## src/rtl/cpu_out_fifo.sv

```systemverilog
// Show-ahead output FIFO between the CPU output port and a ready/valid consumer.
// Optional CPU_OUT_FIFO_OVF_CNT_EN adds an 8-bit saturating dropped-write counter.
module cpu_out_fifo #(
  parameter int WIDTH = 8,
  parameter int DEPTH = 8
) (
  input  logic                       CLK,
  input  logic                       reset,
  input  logic [WIDTH-1:0]           cpu_out,
  input  logic                       cpu_out_we,
  output logic [WIDTH-1:0]           out_data,
  output logic                       out_valid,
  input  logic                       out_ready,
  output logic [$clog2(DEPTH):0]     count,
  output logic                       full,
  output logic                       empty,
  output logic                       overflow,
`ifdef CPU_OUT_FIFO_OVF_CNT_EN
  output logic [7:0]                 ovf_count,
`endif
  input  logic                       ovf_clr
);

  localparam int AW = $clog2(DEPTH);
  localparam int CW = AW + 1;

  logic [WIDTH-1:0] mem_q [DEPTH];
  logic [AW-1:0]    wr_ptr_q, wr_ptr_d;
  logic [AW-1:0]    rd_ptr_q, rd_ptr_d;
  logic [CW-1:0]    count_q, count_d;
  logic             overflow_q, overflow_d;
  logic             push, pop, drop;

  assign full      = (count_q == CW'(DEPTH));
  assign empty     = (count_q == '0);
  assign out_valid = ~empty;
  assign count     = count_q;
  assign overflow  = overflow_q;
  assign out_data  = mem_q[rd_ptr_q];

  // A pop frees a slot in the same cycle, so a full FIFO still accepts a write when draining.
  always_comb begin
    pop  = out_valid & out_ready;
    push = cpu_out_we & (~full | pop);
    drop = cpu_out_we & full & ~pop;
  end

  always_comb begin
    wr_ptr_d   = push ? wr_ptr_q + AW'(1) : wr_ptr_q;
    rd_ptr_d   = pop  ? rd_ptr_q + AW'(1) : rd_ptr_q;
    count_d    = count_q;
    case ({push, pop})
      2'b10:   count_d = count_q + CW'(1);
      2'b01:   count_d = count_q - CW'(1);
      default: count_d = count_q;
    endcase
    overflow_d = overflow_q;
    if (drop)         overflow_d = 1'b1;
    else if (ovf_clr) overflow_d = 1'b0;
  end

  always_ff @(posedge CLK or negedge reset) begin
    if (!reset) begin
      wr_ptr_q   <= '0;
      rd_ptr_q   <= '0;
      count_q    <= '0;
      overflow_q <= 1'b0;
    end else begin
      wr_ptr_q   <= wr_ptr_d;
      rd_ptr_q   <= rd_ptr_d;
      count_q    <= count_d;
      overflow_q <= overflow_d;
    end
  end

  // Storage is deliberately not reset; reset gating keeps a held-in-reset edge from writing.
  always_ff @(posedge CLK) begin
    if (push && reset) mem_q[wr_ptr_q] <= cpu_out;
  end

`ifdef CPU_OUT_FIFO_OVF_CNT_EN
  logic [7:0] ovf_cnt_q, ovf_cnt_d;

  always_comb begin
    ovf_cnt_d = ovf_cnt_q;
    if (drop) begin
      if (ovf_clr)                 ovf_cnt_d = 8'd1;
      else if (ovf_cnt_q != 8'hFF) ovf_cnt_d = ovf_cnt_q + 8'd1;
    end else if (ovf_clr) begin
      ovf_cnt_d = 8'd0;
    end
  end

  always_ff @(posedge CLK or negedge reset) begin
    if (!reset) ovf_cnt_q <= 8'd0;
    else        ovf_cnt_q <= ovf_cnt_d;
  end

  assign ovf_count = ovf_cnt_q;
`endif

endmodule

```

## config.mk

```make
export PLATFORM = ihp-sg13g2
export DESIGN_NAME = cpu_out_fifo
export DESIGN_NICKNAME = d
export VERILOG_FILES = /design/src/rtl/cpu_out_fifo.sv
export SDC_FILE = /design/constraint.sdc
export NUM_CORES = 1
export LEC_CHECK = 0
export CORE_UTILIZATION = 62
export DETAILED_ROUTE_END_ITERATION = 8
export DONT_BUFFER_PORTS = 1
export PLACE_DENSITY = 0.82
export REMOVE_ABC_BUFFERS = 1
export SLEW_MARGIN = 20
export SYNTH_ARGS = -nofsm -noshare
export SYNTH_HDL_FRONTEND = slang
export SYNTH_SLANG_ARGS = --single-unit
```

## constraint.sdc

```tcl
create_clock -name CLK -period 1.4 [get_ports CLK]
set_input_delay 0.07 -clock CLK [delete_from_list [all_inputs] [get_ports CLK]]
set_output_delay 0.07 -clock CLK [all_outputs]
set_load 0.05 [all_outputs]
```

## ihp-sg13g2_excerpts/config.mk

```make
# Excerpt of ihp-sg13g2/config.mk
# The design's config.mk overrides what is set with ?=.
export DONT_USE_CELLS += \
sg13g2_lgcp_1 \
sg13g2_sighold \
sg13g2_slgcp_1 \
sg13g2_dfrbp_2
export CORE_MARGIN ?= 17.5
export PLACE_DENSITY ?= 0.65
export MIN_ROUTING_LAYER    ?= Metal2
export MAX_ROUTING_LAYER    ?= Metal5
```

## ihp-sg13g2_excerpts/tech.lef

```lef
# Excerpt of ihp-sg13g2/lef/sg13g2_tech.lef
LAYER Metal1
  TYPE ROUTING ;
  DIRECTION HORIZONTAL ;
  PITCH 0.42 ;
  WIDTH 0.16 ;
END Metal1
LAYER Metal2
  TYPE ROUTING ;
  DIRECTION VERTICAL ;
  PITCH 0.48 ;
  WIDTH 0.20 ;
END Metal2
LAYER Metal3
  TYPE ROUTING ;
  DIRECTION HORIZONTAL ;
  PITCH 0.42 ;
  WIDTH 0.20 ;
END Metal3
LAYER Metal4
  TYPE ROUTING ;
  DIRECTION VERTICAL ;
  PITCH 0.48 ;
  WIDTH 0.20 ;
END Metal4
LAYER Metal5
  TYPE ROUTING ;
  DIRECTION HORIZONTAL ;
  PITCH 0.42 ;
  WIDTH 0.20 ;
END Metal5
# Excerpt of ihp-sg13g2/lef/sg13g2_stdcell.lef
SITE CoreSite
  CLASS CORE ;
  SIZE 0.48 BY 3.78 ;
END CoreSite
```

## ihp-sg13g2_excerpts/setRC.tcl

```tcl
# Excerpt of ihp-sg13g2/setRC.tcl
# Resistance in kohm and capacitance in pF, per um of wire. Final timing uses extracted values instead.
set_layer_rc -layer Metal2 -resistance 2.53519E-03 -capacitance 1.69121E-04
set_layer_rc -layer Metal3 -resistance 1.54329E-03 -capacitance 1.82832E-04
set_layer_rc -layer Metal4 -resistance 6.31424E-04 -capacitance 1.66454E-04
set_layer_rc -layer Metal5 -resistance 6.84051E-04 -capacitance 8.57431E-05
set_wire_rc -signal -resistance 2.07259E-03 -capacitance 1.73072E-04
set_wire_rc -clock -resistance 2.48603E-03 -capacitance 1.44812E-04
```

## ihp-sg13g2_excerpts/cells.lib

```liberty
/* An excerpt, not the whole library; the values are those that the flow read. Cells: for some kinds
   of gate, the type with the most total area after synthesis (run 1). Some cells of the worst setup
   path after layout (run 1) are included. Some of that path's arcs have their delay table, with
   only the index points near the path's slews and loads. Of an arc's conditions, only those that
   set its delay on the path are kept. Other cells, attributes and tables are omitted. */
/* ihp-sg13g2/lib/sg13g2_stdcell_typ_1p20V_25C.lib */
library (sg13g2_stdcell_typ_1p20V_25C) {
  delay_model : table_lookup;
  capacitive_load_unit (1,pf);
  leakage_power_unit : "1pW";
  time_unit : "1ns";
  voltage_unit : "1V";
  nom_temperature : 25;
  nom_voltage : 1.2;
  operating_conditions (sg13g2_stdcell_typ_1p20V_25C) {
    process : 1;
    temperature : 25;
    voltage : 1.2;
  }
  lu_table_template (TIMING_DELAY_7x7ds1) {
    variable_1 : input_net_transition;
    variable_2 : total_output_net_capacitance;
  }
  cell (sg13g2_buf_2) {
    area : 9.072;
    pin (X) {
      direction : "output";
      function : "A";
      timing () {
        related_pin : "A";
        timing_sense : positive_unate;
        timing_type : combinational;
        cell_rise (TIMING_DELAY_7x7ds1) {
          index_1 ("0.0186, 0.0966");
          index_2 ("0.078, 0.1296");
          values ( \
            "0.169967, 0.241918", \
            "0.20844, 0.280341" \
          );
        }
      }
    }
    pin (A) {
      direction : "input";
      capacitance : 0.00261926;
    }
  }
  cell (sg13g2_buf_4) {
    area : 14.5152;
    cell_leakage_power : 337.354;
    pin (X) {
      direction : "output";
      function : "A";
    }
    pin (A) {
      direction : "input";
      capacitance : 0.00370215;
    }
  }
  cell (sg13g2_dfrbpq_1) {
    area : 48.9888;
    cell_leakage_power : 510.516;
    pin (Q) {
      direction : "output";
      function : "IQ";
      timing () {
        related_pin : "CLK";
        timing_sense : non_unate;
        timing_type : rising_edge;
        cell_rise (TIMING_DELAY_7x7ds1) {
          index_1 ("0.0186, 0.0966");
          index_2 ("0.001, 0.0234, 0.039");
          values ( \
            "0.156312, 0.221556, 0.264872", \
            "0.193883, 0.259702, 0.303134" \
          );
        }
      }
    }
    pin (CLK) {
      direction : "input";
      capacitance : 0.00276968;
    }
    pin (D) {
      direction : "input";
      capacitance : 0.00141962;
    }
    pin (RESET_B) {
      direction : "input";
      capacitance : 0.00508666;
    }
    ff (IQ,IQN) {
      clear : "RESET_B'";
      clocked_on : "CLK";
      next_state : "D";
    }
  }
  cell (sg13g2_mux2_1) {
    area : 18.144;
    cell_leakage_power : 246.339;
    pin (X) {
      direction : "output";
      function : "(!S*A0)+(S*A1)";
      timing () {
        related_pin : "A0";
        timing_sense : positive_unate;
        timing_type : combinational;
        cell_fall (TIMING_DELAY_7x7ds1) {
          index_1 ("0.0186, 0.0966");
          index_2 ("0.039, 0.0648, 0.108");
          values ( \
            "0.209093, 0.267538, 0.363944", \
            "0.241968, 0.300432, 0.396833" \
          );
        }
      }
    }
    pin (A0) {
      direction : "input";
      capacitance : 0.00278055;
    }
    pin (A1) {
      direction : "input";
      capacitance : 0.00288461;
    }
    pin (S) {
      direction : "input";
      capacitance : 0.00505031;
    }
  }
  cell (sg13g2_mux4_1) {
    area : 38.1024;
    pin (X) {
      direction : "output";
      function : "(A0*(!S0*!S1))+(A1*(S0*!S1))+(A2*(!S0*S1))+(A3*(S0*S1))";
      timing () {
        related_pin : "S0";
        timing_sense : negative_unate;
        timing_type : combinational;
        when : "(A2 * !A3 * S1)";
        cell_fall (TIMING_DELAY_7x7ds1) {
          index_1 ("0.0966, 0.174, 0.3294");
          index_2 ("0.001, 0.0234");
          values ( \
            "0.234428, 0.315231", \
            "0.259685, 0.3404", \
            "0.296848, 0.377372" \
          );
        }
      }
    }
    pin (A0) {
      direction : "input";
      capacitance : 0.0027824;
    }
    pin (A1) {
      direction : "input";
      capacitance : 0.00275974;
    }
    pin (A2) {
      direction : "input";
      capacitance : 0.00278105;
    }
    pin (A3) {
      direction : "input";
      capacitance : 0.00284281;
    }
    pin (S0) {
      direction : "input";
      capacitance : 0.00824878;
    }
    pin (S1) {
      direction : "input";
      capacitance : 0.00501805;
    }
  }
  cell (sg13g2_nand4_1) {
    area : 10.8864;
    cell_leakage_power : 91.5718;
    pin (Y) {
      direction : "output";
      function : "!(A*B*C*D)";
    }
    pin (A) {
      direction : "input";
      capacitance : 0.00287103;
    }
    pin (B) {
      direction : "input";
      capacitance : 0.00301034;
    }
    pin (C) {
      direction : "input";
      capacitance : 0.00302907;
    }
    pin (D) {
      direction : "input";
      capacitance : 0.00299934;
    }
  }
}
```

Cells and area after synthesis (run 1), for the excerpt's cell types
cells by type
  cell type         count  area of all instances (µm²)
  dfrbpq_1          75     3,674.2
  mux2_1            75     1,360.8
  mux4_1            16     609.6
  buf_4             7      101.6
  nand4_1           8      87.1
  buf_2             3      27.2
  other types (22)  67     734.7
  total             251    6,595.2

Worst setup path after layout (run 1), arc by arc
Extracted parasitics: loads include the wires, and delays are computed at the effective capacitance, not at the whole load.

launch
  path type = register to output
  clock arrival at the launching flip-flop = 0.3306 ns

arc by arc
  cell type  timing arc  transitions  wire delay to the input (ns)  slew at the input (ns)  fanout  output load (pF)  cell delay (ns)
  dfrbpq_1   CLK->Q      rise->rise   0.0000                        0.0334                  3       0.0187            0.2151
  buf_2      A->X        rise->rise   0.0001                        0.0836                  8       0.1005            0.2310
  mux4_1     S0->X       rise->fall   0.0048                        0.2101                  1       0.0066            0.2884
  mux2_1     A0->X       fall->fall   0.0001                        0.0519                  1       0.0596            0.2684

end of the path
  arrival = 1.3404 ns
  data required time = 1.3300 ns
  path slack = -0.0104 ns

==> impl_metrics.json, run 1 <==
{
  "status": "finished, violations left",
  "violations": "max-fanout violations, negative setup slack",
  "relative_contribution_of_the_clock_network_to_total_power_pct": 15.9,
  "finalSetupViolations": 2,
  "clock_latency_ns": 0.33,
  "sum_of_routed_wire_length_over_all_layers_um": 10400,
  "grt_overflow_total": 0,
  "setup_tns_ns": -0.0175,
  "p_leak_nw": 207,
  "n_antenna_cell": 0,
  "remaining_max_slew_budget_at_the_tightest_pin_pct": 86.8,
  "synth_cell_type_count": 28,
  "worst_pin_slew_ns": 0.330,
  "floorplan.core_area_um2": 10100,
  "netlist_instances": 251,
  "layout_min_cycle_time_ns": 1.41,
  "p_sw_mw": 2.33,
  "pin_count": 29,
  "grt_pass1_vias": 2424,
  "synthesis.area_per_instance_um2": 26.3,
  "hold_removal_path_class": "in2reg",
  "initial_antenna_violation_count": 0,
  "gr-usage-all-layers_pct": 7.87,
  "initial_utilization_pct": 65.3,
  "drtPass1Iterations": 4,
  "detail_route.drc_violations": 0,
  "grt_pass1_wl_um": 16400,
  "syn_to_final_growth_pct": 18.4,
  "timing.max_cap.violations": 0,
  "dr_total_vias": 2234,
  "ys.warnings.count": 1,
  "cts-buffers-inserted": 17,
  "timing_worst_setup_path_type": "reg2out",
  "worstSetupEndpointType": "output port",
  "synth-seq-area-share_pct": 55.7,
  "critPathMaxFanout": 8,
  "nWellTaps": 0,
  "ant_nets": 0,
  "grt_setup_unrepaired": "true",
  "tritoncts_clock_tree": "built",
  "peakVddDrop_mv": 6.50,
  "internal_power_mw": 6.66,
  "post-route-period-util_pct": 101,
  "fp.dieW_um": 138,
  "pre_cts_setup_slack_ns": -0.0660,
  "power.switching_fraction_pct": 25.9,
  "clock_skew_after_layout_ns": 0.00593,
  "final_nets": 383,
  "final_critical_path_setup_slack_ns": -0.0104,
  "cts-htree-levels": 4,
  "fillCellCount": 368,
  "final-max-slew-violation-count": 0,
  "worst_setup_hold_path_clk_slew_ns": 0.03,
  "drv_fanout": 1,
  "fmax_mhz": 709,
  "port_buffers": 0,
  "wl_per_cell_um": 27.9,
  "drive_above_1_share_pct": 9.12,
  "synth.ff_latch_count": 75,
  "die_height_um": 138,
  "ctsRootBufferMaster": "sg13g2_buf_4",
  "grt_max_degree": 17,
  "top_cells_by_area_in_the_synthesized_netlist": "sg13g2_dfrbpq_1, sg13g2_mux2_1, sg13g2_mux4_1, sg13g2_buf_4, sg13g2_buf_16",
  "die_area_um2": 19100,
  "hold_violations": 0,
  "worst-endpoint-required_ns": 1.33,
  "starting_drc_count_in_detailed_routing": 140,
  "ctsLongestPathBuffers": 2,
  "element_type_at_the_critical_path_start": "register",
  "netlist.top_cell.by_area": "sg13g2_dfrbpq_1",
  "arrival_worst_endpoint_ns": 1.34,
  "share_comb_of_total_power_pct": 31.7,
  "dp.final_hpwl_um": 6770,
  "num_rows": 26,
  "dominantRegCellSynth": "sg13g2_dfrbpq_1",
  "globalplace.congestion": 0.464,
  "power.share.sequential_pct": 52.4,
  "avgViaCountPerCell": 5.99,
  "cts.sinks": 75,
  "synth_top_cell_area_share_pct": 55.7,
  "cellPowerDensity_nw_per_um2": 1150,
  "synthesis.area_um2": 6600
}
## stage by stage
step	utilization, %	power (mW)	hold WS (ns)	instance area, µm²	instances
after floorplan	-	6.95	0.152	6750	295
after CTS	76.3	9.01	0.0130	7700	362
after global routing	77.4	9.42	0.0132	7810	373
after detailed placement	69.1	7.51	0.173	6970	321
after global placement	69.1	7.44	0.173	6970	321
final	77.4	9.00	0.0251	7810	373
## cell usage after synthesis (5+ instances only)
cell             count
sg13g2_dfrbpq_1     75
sg13g2_mux2_1       75
sg13g2_mux4_1       16
sg13g2_nand4_1       8
sg13g2_buf_4         7
sg13g2_nand2b_1      7
sg13g2_xnor2_1       6
sg13g2_buf_1         5
sg13g2_nand2_1       5
sg13g2_nor2_1        5
sg13g2_o21ai_1       5
## critical path: stages (launching register included)
cell and delay (ns):
sg13g2_dfrbpq_1 0.22, sg13g2_buf_2 0.23, sg13g2_mux4_1 0.29, sg13g2_mux2_1 0.27
## flip-flops by register name, summed over array words and instances, names as in the netlist
register  cells
wr_ptr_q      3
overflow      1
count         4
rd_ptr_q      3
mem_q        64
## logic make-up (layout without fill, tap and decap cells)
group                     after synthesis  in the layout  synth area share (%)
AOI/OAI and AO/OA                      11             11                  1.59
xor gates and xnor gates                7              7                  1.54
muxes                                  91             91                  29.9
other                                   1             64                 0.110
DFF                                    75             75                  55.7
buffers and inverters                  23             82                  4.92
and+or+nand+nor                        43             43                  6.24
## layout by cell type, fill, tap and decap left out, types with 4 or more instances in the layout
cell type             Yosys  routed
sg13g2_mux4_1            16      16
sg13g2_inv_1              4       9
sg13g2_nand2_1            5       5
sg13g2_dlygate4sd3_1      0      17
sg13g2_xnor2_1            6       6
sg13g2_nand4_1            8       8
sg13g2_nor2b_1            4       4
sg13g2_mux2_1            75      75
sg13g2_tiehi              1      64
sg13g2_buf_1              5      26
sg13g2_dfrbpq_1          75      75
sg13g2_buf_2              3       6
sg13g2_nor2_1             5       5
sg13g2_buf_4              7       6
sg13g2_buf_8              2      18
sg13g2_nand2b_1           7       7
sg13g2_o21ai_1            5       5
## final timing paths
| path | startpoint | to | slack (ns) | cells after the start |
|---|---|---|---|---|
| setup / recovery | rd_ptr_q[0]$_DFFE_PN0P_ | out_data[1] | -0.01 | 3 |
| hold / removal | cpu_out_we | count[1]$_DFFE_PN0P_ | 0.03 | 4 |
| hold reg to reg | mem_q[4][7]$_DFFE_PP_ | mem_q[4][7]$_DFFE_PP_ | 0.32 | 1 |
| max in group asynchronous | reset | count[3]$_DFFE_PN0P_ | 0.79 | 2 |
| min in group asynchronous | reset | rd_ptr_q[1]$_DFFE_PN0P_ | 0.31 | 1 |
| setup reg to reg | count[2]$_DFFE_PN0P_ | wr_ptr_q[0]$_DFFE_PN0P_ | 0.12 | 6 |
## layer usage
layer | up-vias | wire [µm] | global-route usage (%)
Metal1 | 1173 | - | -
Metal2 | 1036 | 5890 | 20.7
Metal3 | 25 | 4310 | 11.7
Metal4 | 0 | 196 | 0.341
Metal5 | - | 0 | 0
## power by group through the flow
stage	combinational (mW)	sequential (mW)	clock [mW]
after floorplan	2.10	4.85	0
after global placement	2.72	4.72	0
after detailed placement	2.76	4.75	0
after CTS	2.84	4.72	1.45
after global routing	3.07	4.79	1.55
final	2.86	4.71	1.43
## final cells by class
type | instances | area (µm²) | area share [%]
multi-input combinational | 152 | 2590 | 33.2
timing repair buffer | 56 | 640 | 8.20
sequential | 75 | 3670 | 47.0
inverter | 4 | 21.8 | 0.279
clock inverter | 5 | 27.2 | 0.349
tie | 64 | 464 | 5.95
clock buffer | 17 | 392 | 5.02
## what timing repair did
| item | CTS | global route |
|---|---|---|
| resized for setup | 0 | 2 |
| endpoints found under the setup margin | 25 | 41 |
| endpoints found under the hold margin | 85 | 0 |
| pin swaps | 4 | 5 |
| gates cloned | 0 | 0 |
| setup buffers | 2 | 10 |
| hold buffers | 17 | 0 |
No activity file was read; power rests on OpenSTA's default activity.
==> run 2, diff against run 1 <==
--- a/config.mk
+++ b/config.mk
@@ -5,9 +5,11 @@
 export SDC_FILE = /design/constraint.sdc
 export NUM_CORES = 1
 export LEC_CHECK = 0
+export CORE_MARGIN = 20
 export CORE_UTILIZATION = 62
 export DETAILED_ROUTE_END_ITERATION = 8
 export DONT_BUFFER_PORTS = 1
+export GPL_ROUTABILITY_DRIVEN = 0
 export PLACE_DENSITY = 0.82
 export REMOVE_ABC_BUFFERS = 1
 export SLEW_MARGIN = 20
==> impl_metrics.json, run 2 (same netlist as run 1, synthesis figures left out) <==
{
  "final_nets": 390,
  "final-max-slew-violation-count": 0,
  "cts.sinks": 75,
  "n_antenna_cell": 0,
  "finalSetupViolations": 0,
  "fin_util_pct": 78.9,
  "grt_max_degree": 17,
  "power.share.sequential_pct": 50.1,
  "pre_cts_setup_slack_ns": -0.154,
  "initial_antenna_violation_count": 0,
  "rrSetupSlack_ns": 0.10,
  "dr_total_vias": 2327,
  "remaining_max_slew_budget_at_the_tightest_pin_pct": 86.3,
  "hold-worst-slack_ns": -0.00591,
  "gr-usage-all-layers_pct": 7.66,
  "dp.final_hpwl_um": 6980,
  "timing.max_cap.violations": 0,
  "pin_count": 29,
  "die_height_um": 143,
  "worstSetupEndpointType": "output port",
  "timing_worst_setup_path_type": "reg2out",
  "area_of_the_multi_input_gates_um2": 2590,
  "cts-buffers-inserted": 17,
  "drtPass1Iterations": 4,
  "cellPowerDensity_nw_per_um2": 1180,
  "metal3WireLength_um": 4440,
  "clock_latency_ns": 0.34,
  "timing.reg2reg.worst_path_depth": 6,
  "hold_violations": 1,
  "initial_utilization_pct": 65.3,
  "clock_skew_after_layout_ns": 0.00473,
  "final_cells": 380,
  "layout_commonest_cell": "sg13g2_dfrbpq_1",
  "metal4_wirelength_um": 218,
  "internal_power_mw": 7.01,
  "detail_route.drc_violations": 0,
  "max_flop_register": "mem_q",
  "grt_overflow_total": 0,
  "grt_pass1_wl_um": 16600,
  "share_comb_of_total_power_pct": 34.6,
  "violations": "negative hold slack, max-fanout violations",
  "worst-endpoint-required_ns": 1.33,
  "crit-reg2reg-launch": "count[2]$_DFFE_PN0P_",
  "num_rows": 26,
  "post-route-period-util_pct": 99.1,
  "worst_setup_hold_path_clk_slew_ns": 0.04,
  "port_buffers": 0,
  "final_critical_path_setup_slack_ns": 0.0121,
  "setup_tns_ns": 0,
  "wl_per_cell_um": 28.7,
  "layout.cells.most_common_list": "sg13g2_dfrbpq_1, sg13g2_mux2_1, sg13g2_tiehi",
  "arrival_worst_endpoint_ns": 1.32,
  "status": "finished, violations left",
  "ant_nets": 0,
  "critPathMaxFanout": 7,
  "hold-path-cell-count": 4,
  "syn_to_final_growth_pct": 20.8,
  "ctsRootBufferMaster": "sg13g2_buf_4",
  "relative_contribution_of_the_clock_network_to_total_power_pct": 15.2,
  "hold_removal_path_class": "in2reg",
  "placed_cells": 326,
  "tritoncts_clock_tree": "built",
  "fmax_mhz": 721,
  "cts-htree-levels": 4,
  "element_type_at_the_critical_path_start": "register",
  "placement.cell_area_um2": 7090,
  "p_sw_mw": 2.42,
  "drive_above_1_share_pct": 10.8,
  "hp-start": "out_ready",
  "die_area_um2": 20500,
  "total_power_mw": 9.43,
  "grt_pass1_vias": 2413,
  "grt_setup_unrepaired": "true",
  "ctsLongestPathBuffers": 2,
  "fillCellCount": 360,
  "floorplan.core_area_um2": 10100,
  "route.layer.metal2.wl_um": 6260,
  "p_leak_nw": 199,
  "number_of_flip_flops_in_the_largest_register": 64,
  "avgViaCountPerCell": 6.12,
  "nWellTaps": 0,
  "power.switching_fraction_pct": 25.6,
  "sum_of_routed_wire_length_over_all_layers_um": 10900,
  "drv_fanout": 1,
  "fp.dieW_um": 143,
  "layout_min_cycle_time_ns": 1.39,
  "worst_pin_slew_ns": 0.342,
  "ff_latch_area_um2": 3670,
  "starting_drc_count_in_detailed_routing": 176,
  "peakVddDrop_mv": 8.33,
  "cp-startpoint": "rd_ptr_q[0]$_DFFE_PN0P_",
  "stdcell_area_um2": 7970
}
## run 2: cell count changes in the layout (fill, tap and decap cells not counted)
| cell | before | now |
|---|---|---|
| sg13g2_buf_1 | 26 | 27 |
| sg13g2_buf_8 | 18 | 22 |
| sg13g2_dlygate4sd3_1 | 17 | 18 |
| sg13g2_mux2_2 | 0 | 2 |
| sg13g2_mux2_1 | 75 | 73 |
| sg13g2_buf_4 | 6 | 11 |
| sg13g2_buf_2 | 6 | 2 |
## run 2: worst max-delay path: stages, from the launching register on
cell	delay [ns]
sg13g2_dfrbpq_1	0.25
sg13g2_buf_4	0.20
sg13g2_mux4_1	0.26
sg13g2_mux2_1	0.16
sg13g2_buf_8	0.11
## run 2: power by group through the flow
stage	Combinational (mW)	Sequential (mW)	Clock [mW]
floorplan	2.10	4.85	0
global placement	3.08	4.73	0
detailed placement	3.13	4.76	0
CTS	3.24	4.73	1.45
global route	3.45	4.81	1.53
finish	3.27	4.73	1.44
## run 2: area by class of cell
class                   instances  share of cell area (%)
flip-flops and latches         75                    46.1
tie cells                      64                    5.83
clock buffers                  17                    4.92
multi-input cells             152                    32.5
inverters                       4                   0.273
repair buffers                 63                    9.97
clock inverters                 5                   0.342
## run 2: repair_timing
action                                 in CTS  in global routing
gates resized for setup                     1                  2
gates cloned                                0                  0
setup buffers                               8                  5
setup endpoints to repair                  33                 26
endpoints found under the hold margin      85                  4
pin swaps                                   4                  3
hold buffers                               17                  1
## run 2: final timing paths
kind,endpoint
worst max-delay path,out_data[6]
max in group asynchronous,rd_ptr_q[0]$_DFFE_PN0P_
min in group asynchronous,wr_ptr_q[2]$_DFFE_PN0P_
worst min register to register,mem_q[6][3]$_DFFE_PP_
worst max register to register,wr_ptr_q[0]$_DFFE_PN0P_
worst min-delay path,count[0]$_DFFE_PN0P_
## run 2: routing by layer
| layer | vias to the layer above | GRT usage, % | part of all wire (%) |
|---|---|---|---|
| Metal5 | - | 0 | 0 |
| Metal4 | 0 | 0 | 2.0 |
| Metal3 | 53 | 10.7 | 41 |
| Metal2 | 1086 | 21.2 | 57 |
| Metal1 | 1188 | - | - |
==> run 3, diff against run 2 <==
--- a/config.mk
+++ b/config.mk
@@ -6,11 +6,11 @@
 export NUM_CORES = 1
 export LEC_CHECK = 0
 export CORE_MARGIN = 20
-export CORE_UTILIZATION = 62
+export CORE_UTILIZATION = 56
 export DETAILED_ROUTE_END_ITERATION = 8
 export DONT_BUFFER_PORTS = 1
 export GPL_ROUTABILITY_DRIVEN = 0
-export PLACE_DENSITY = 0.82
+export PLACE_DENSITY = 0.78
 export REMOVE_ABC_BUFFERS = 1
 export SLEW_MARGIN = 20
 export SYNTH_ARGS = -nofsm -noshare
==> constraint.sdc (replaced) <==
create_clock -name CLK -period 1.2 [get_ports CLK]
set_input_delay 0.06 -clock CLK [delete_from_list [all_inputs] [get_ports CLK]]
set_output_delay 0.06 -clock CLK [all_outputs]
set_load 0.05 [all_outputs]
==> impl_metrics.json, run 3 (same netlist as run 1, synthesis figures left out) <==
{
  "status": "finished, violations left",
  "violations": "max-fanout violations, negative setup slack",
  "grt_pass1_vias": 2457,
  "grt_setup_unrepaired": "true",
  "die_area_um2": 22100,
  "critPathMaxFanout": 4,
  "worst_pin_slew_ns": 0.253,
  "pin_count": 29,
  "number_of_flip_flops_in_the_largest_register": 64,
  "stdcell_area_um2": 7960,
  "avgViaCountPerCell": 5.97,
  "cts-buffers-inserted": 17,
  "gr-usage-all-layers_pct": 6.94,
  "element_type_at_the_critical_path_start": "register",
  "final_nets": 384,
  "total_power_mw": 11.0,
  "cts-htree-levels": 4,
  "worst-endpoint-required_ns": 1.14,
  "layout_min_cycle_time_ns": 1.22,
  "layout.cells.most_common_list": "sg13g2_dfrbpq_1, sg13g2_mux2_1, sg13g2_tiehi",
  "n_antenna_cell": 0,
  "tritoncts_clock_tree": "built",
  "pre_cts_setup_slack_ns": -0.0449,
  "floorplan.core_area_um2": 11400,
  "ant_nets": 0,
  "final_critical_path_setup_slack_ns": -0.0164,
  "cts.sinks": 75,
  "ctsRootBufferMaster": "sg13g2_buf_4",
  "ctsLongestPathBuffers": 2,
  "grt_pass1_wl_um": 16600,
  "post-route-period-util_pct": 101,
  "fmax_mhz": 822,
  "num_rows": 28,
  "placement.cell_area_um2": 7170,
  "placed_cells": 331,
  "syn_to_final_growth_pct": 20.7,
  "fp.dieW_um": 149,
  "final-max-slew-violation-count": 0,
  "hold_removal_path_class": "in2reg",
  "layout_commonest_cell": "sg13g2_dfrbpq_1",
  "drive_above_1_share_pct": 15.0,
  "metal4_wirelength_um": 89,
  "port_buffers": 0,
  "worstSetupEndpointType": "output port",
  "grt_max_degree": 17,
  "nWellTaps": 0,
  "sum_of_routed_wire_length_over_all_layers_um": 10500,
  "wl_per_cell_um": 28.0,
  "starting_drc_count_in_detailed_routing": 121,
  "crit_path_cell_trace": "buf_1, buf_8, mux4_1, mux2_2",
  "dr_total_vias": 2232,
  "drtPass1Iterations": 4,
  "timing_worst_setup_path_type": "reg2out",
  "die_height_um": 149,
  "clock_skew_after_layout_ns": 0.00427,
  "cellPowerDensity_nw_per_um2": 1380,
  "arrival_worst_endpoint_ns": 1.16,
  "remaining_max_slew_budget_at_the_tightest_pin_pct": 89.9,
  "max_flop_register": "mem_q",
  "route.layer.metal2.wl_um": 5950,
  "initial_antenna_violation_count": 0,
  "drv_fanout": 1,
  "metal3WireLength_um": 4430,
  "worst_setup_hold_path_clk_slew_ns": 0.03,
  "timing.max_cap.violations": 0,
  "fin_util_pct": 69.7,
  "p_leak_nw": 281,
  "final_cells": 374,
  "dp.final_hpwl_um": 7380,
  "grt_overflow_total": 0,
  "critical_path.max_stage_delay_ns": 0.22,
  "clock_latency_ns": 0.33,
  "peakVddDrop_mv": 10.4,
  "cp_slowest_cell": "sg13g2_dfrbpq_2",
  "initial_utilization_pct": 57.7,
  "detail_route.drc_violations": 0,
  "fillCellCount": 488,
  "hold_violations": 0,
  "finalSetupViolations": 3
}
[run 3: cell count changes in the layout (fill, tap and decap cells not counted), sizes merged]
cell / before / now
buf: 62 / 61
dlygate4sd3: 18 / 13
[run 3: area by class of cell]
type                    count  area (µm²)  share of cell area, %
flip-flops and latches     75        3680                   46.2
inverters                   4        21.8                  0.273
multi-input cells         152        2600                   32.6
clock inverters             5        27.2                  0.342
repair buffers             57         782                   9.82
clock buffers              17         392                   4.92
tie cells                  64         464                   5.83
[run 3: stage by stage]
| stage | setup TNS, ns | hold slack (ns) |
|---|---|---|
| final | -0.0265 | 0.0132 |
| after global routing | -0.515 | 0.00992 |
| after CTS | -0.245 | 0.00242 |
| after detailed placement | -0.172 | 0.157 |
| after global placement | 0 | 0.156 |
| after floorplan | -14.83 | 0.142 |
[run 3: path summary, 6_finish.rpt]
path                                          from  cells past startpoint  slack [ns]                      end
max                        rd_ptr_q[0]$_DFFE_PN0P_                      4       -0.02              out_data[7]
min                                     cpu_out_we                      4        0.01     count[1]$_DFFE_PN0P_
max reg2reg                   count[0]$_DFFE_PN0P_                      6        0.08    mem_q[1][7]$_DFFE_PP_
min reg2reg                wr_ptr_q[1]$_DFFE_PN0P_                      1        0.31  wr_ptr_q[1]$_DFFE_PN0P_
max in group asynchronous                    reset                      2        0.63  rd_ptr_q[1]$_DFFE_PN0P_
min in group asynchronous                    reset                      1        0.27  wr_ptr_q[1]$_DFFE_PN0P_
[run 3: power by group]
group	switching, mW	internal, mW
clock network	0.641	1.02
registers	0.466	5.04
logic	1.67	2.17
[run 3: what timing repair did]
item	CTS	global route
hold buffers	13	0
endpoints found under the setup margin	16	34
setup buffers	3	3
resized for setup	7	12
pin swaps	1	2
endpoints found under the hold margin	85	0
[run 3: layer usage]
metal / GRT usage, % / share of wire [%] / vias to the layer above
Metal5: 0 / 0 / -
Metal4: 0.0638 / 0.85 / 0
Metal3: 10.5 / 42 / 21
Metal2: 18.1 / 57 / 1037
Metal1: - / - / 1174
[run 3: critical path, delay by kind of cell (launching register included)]
| family | cells | cell delay [ns] |
|---|---|---|
| buffers and inverters | 2 | 0.18 |
| flip-flops | 1 | 0.22 |
| multiplexers | 2 | 0.43 |
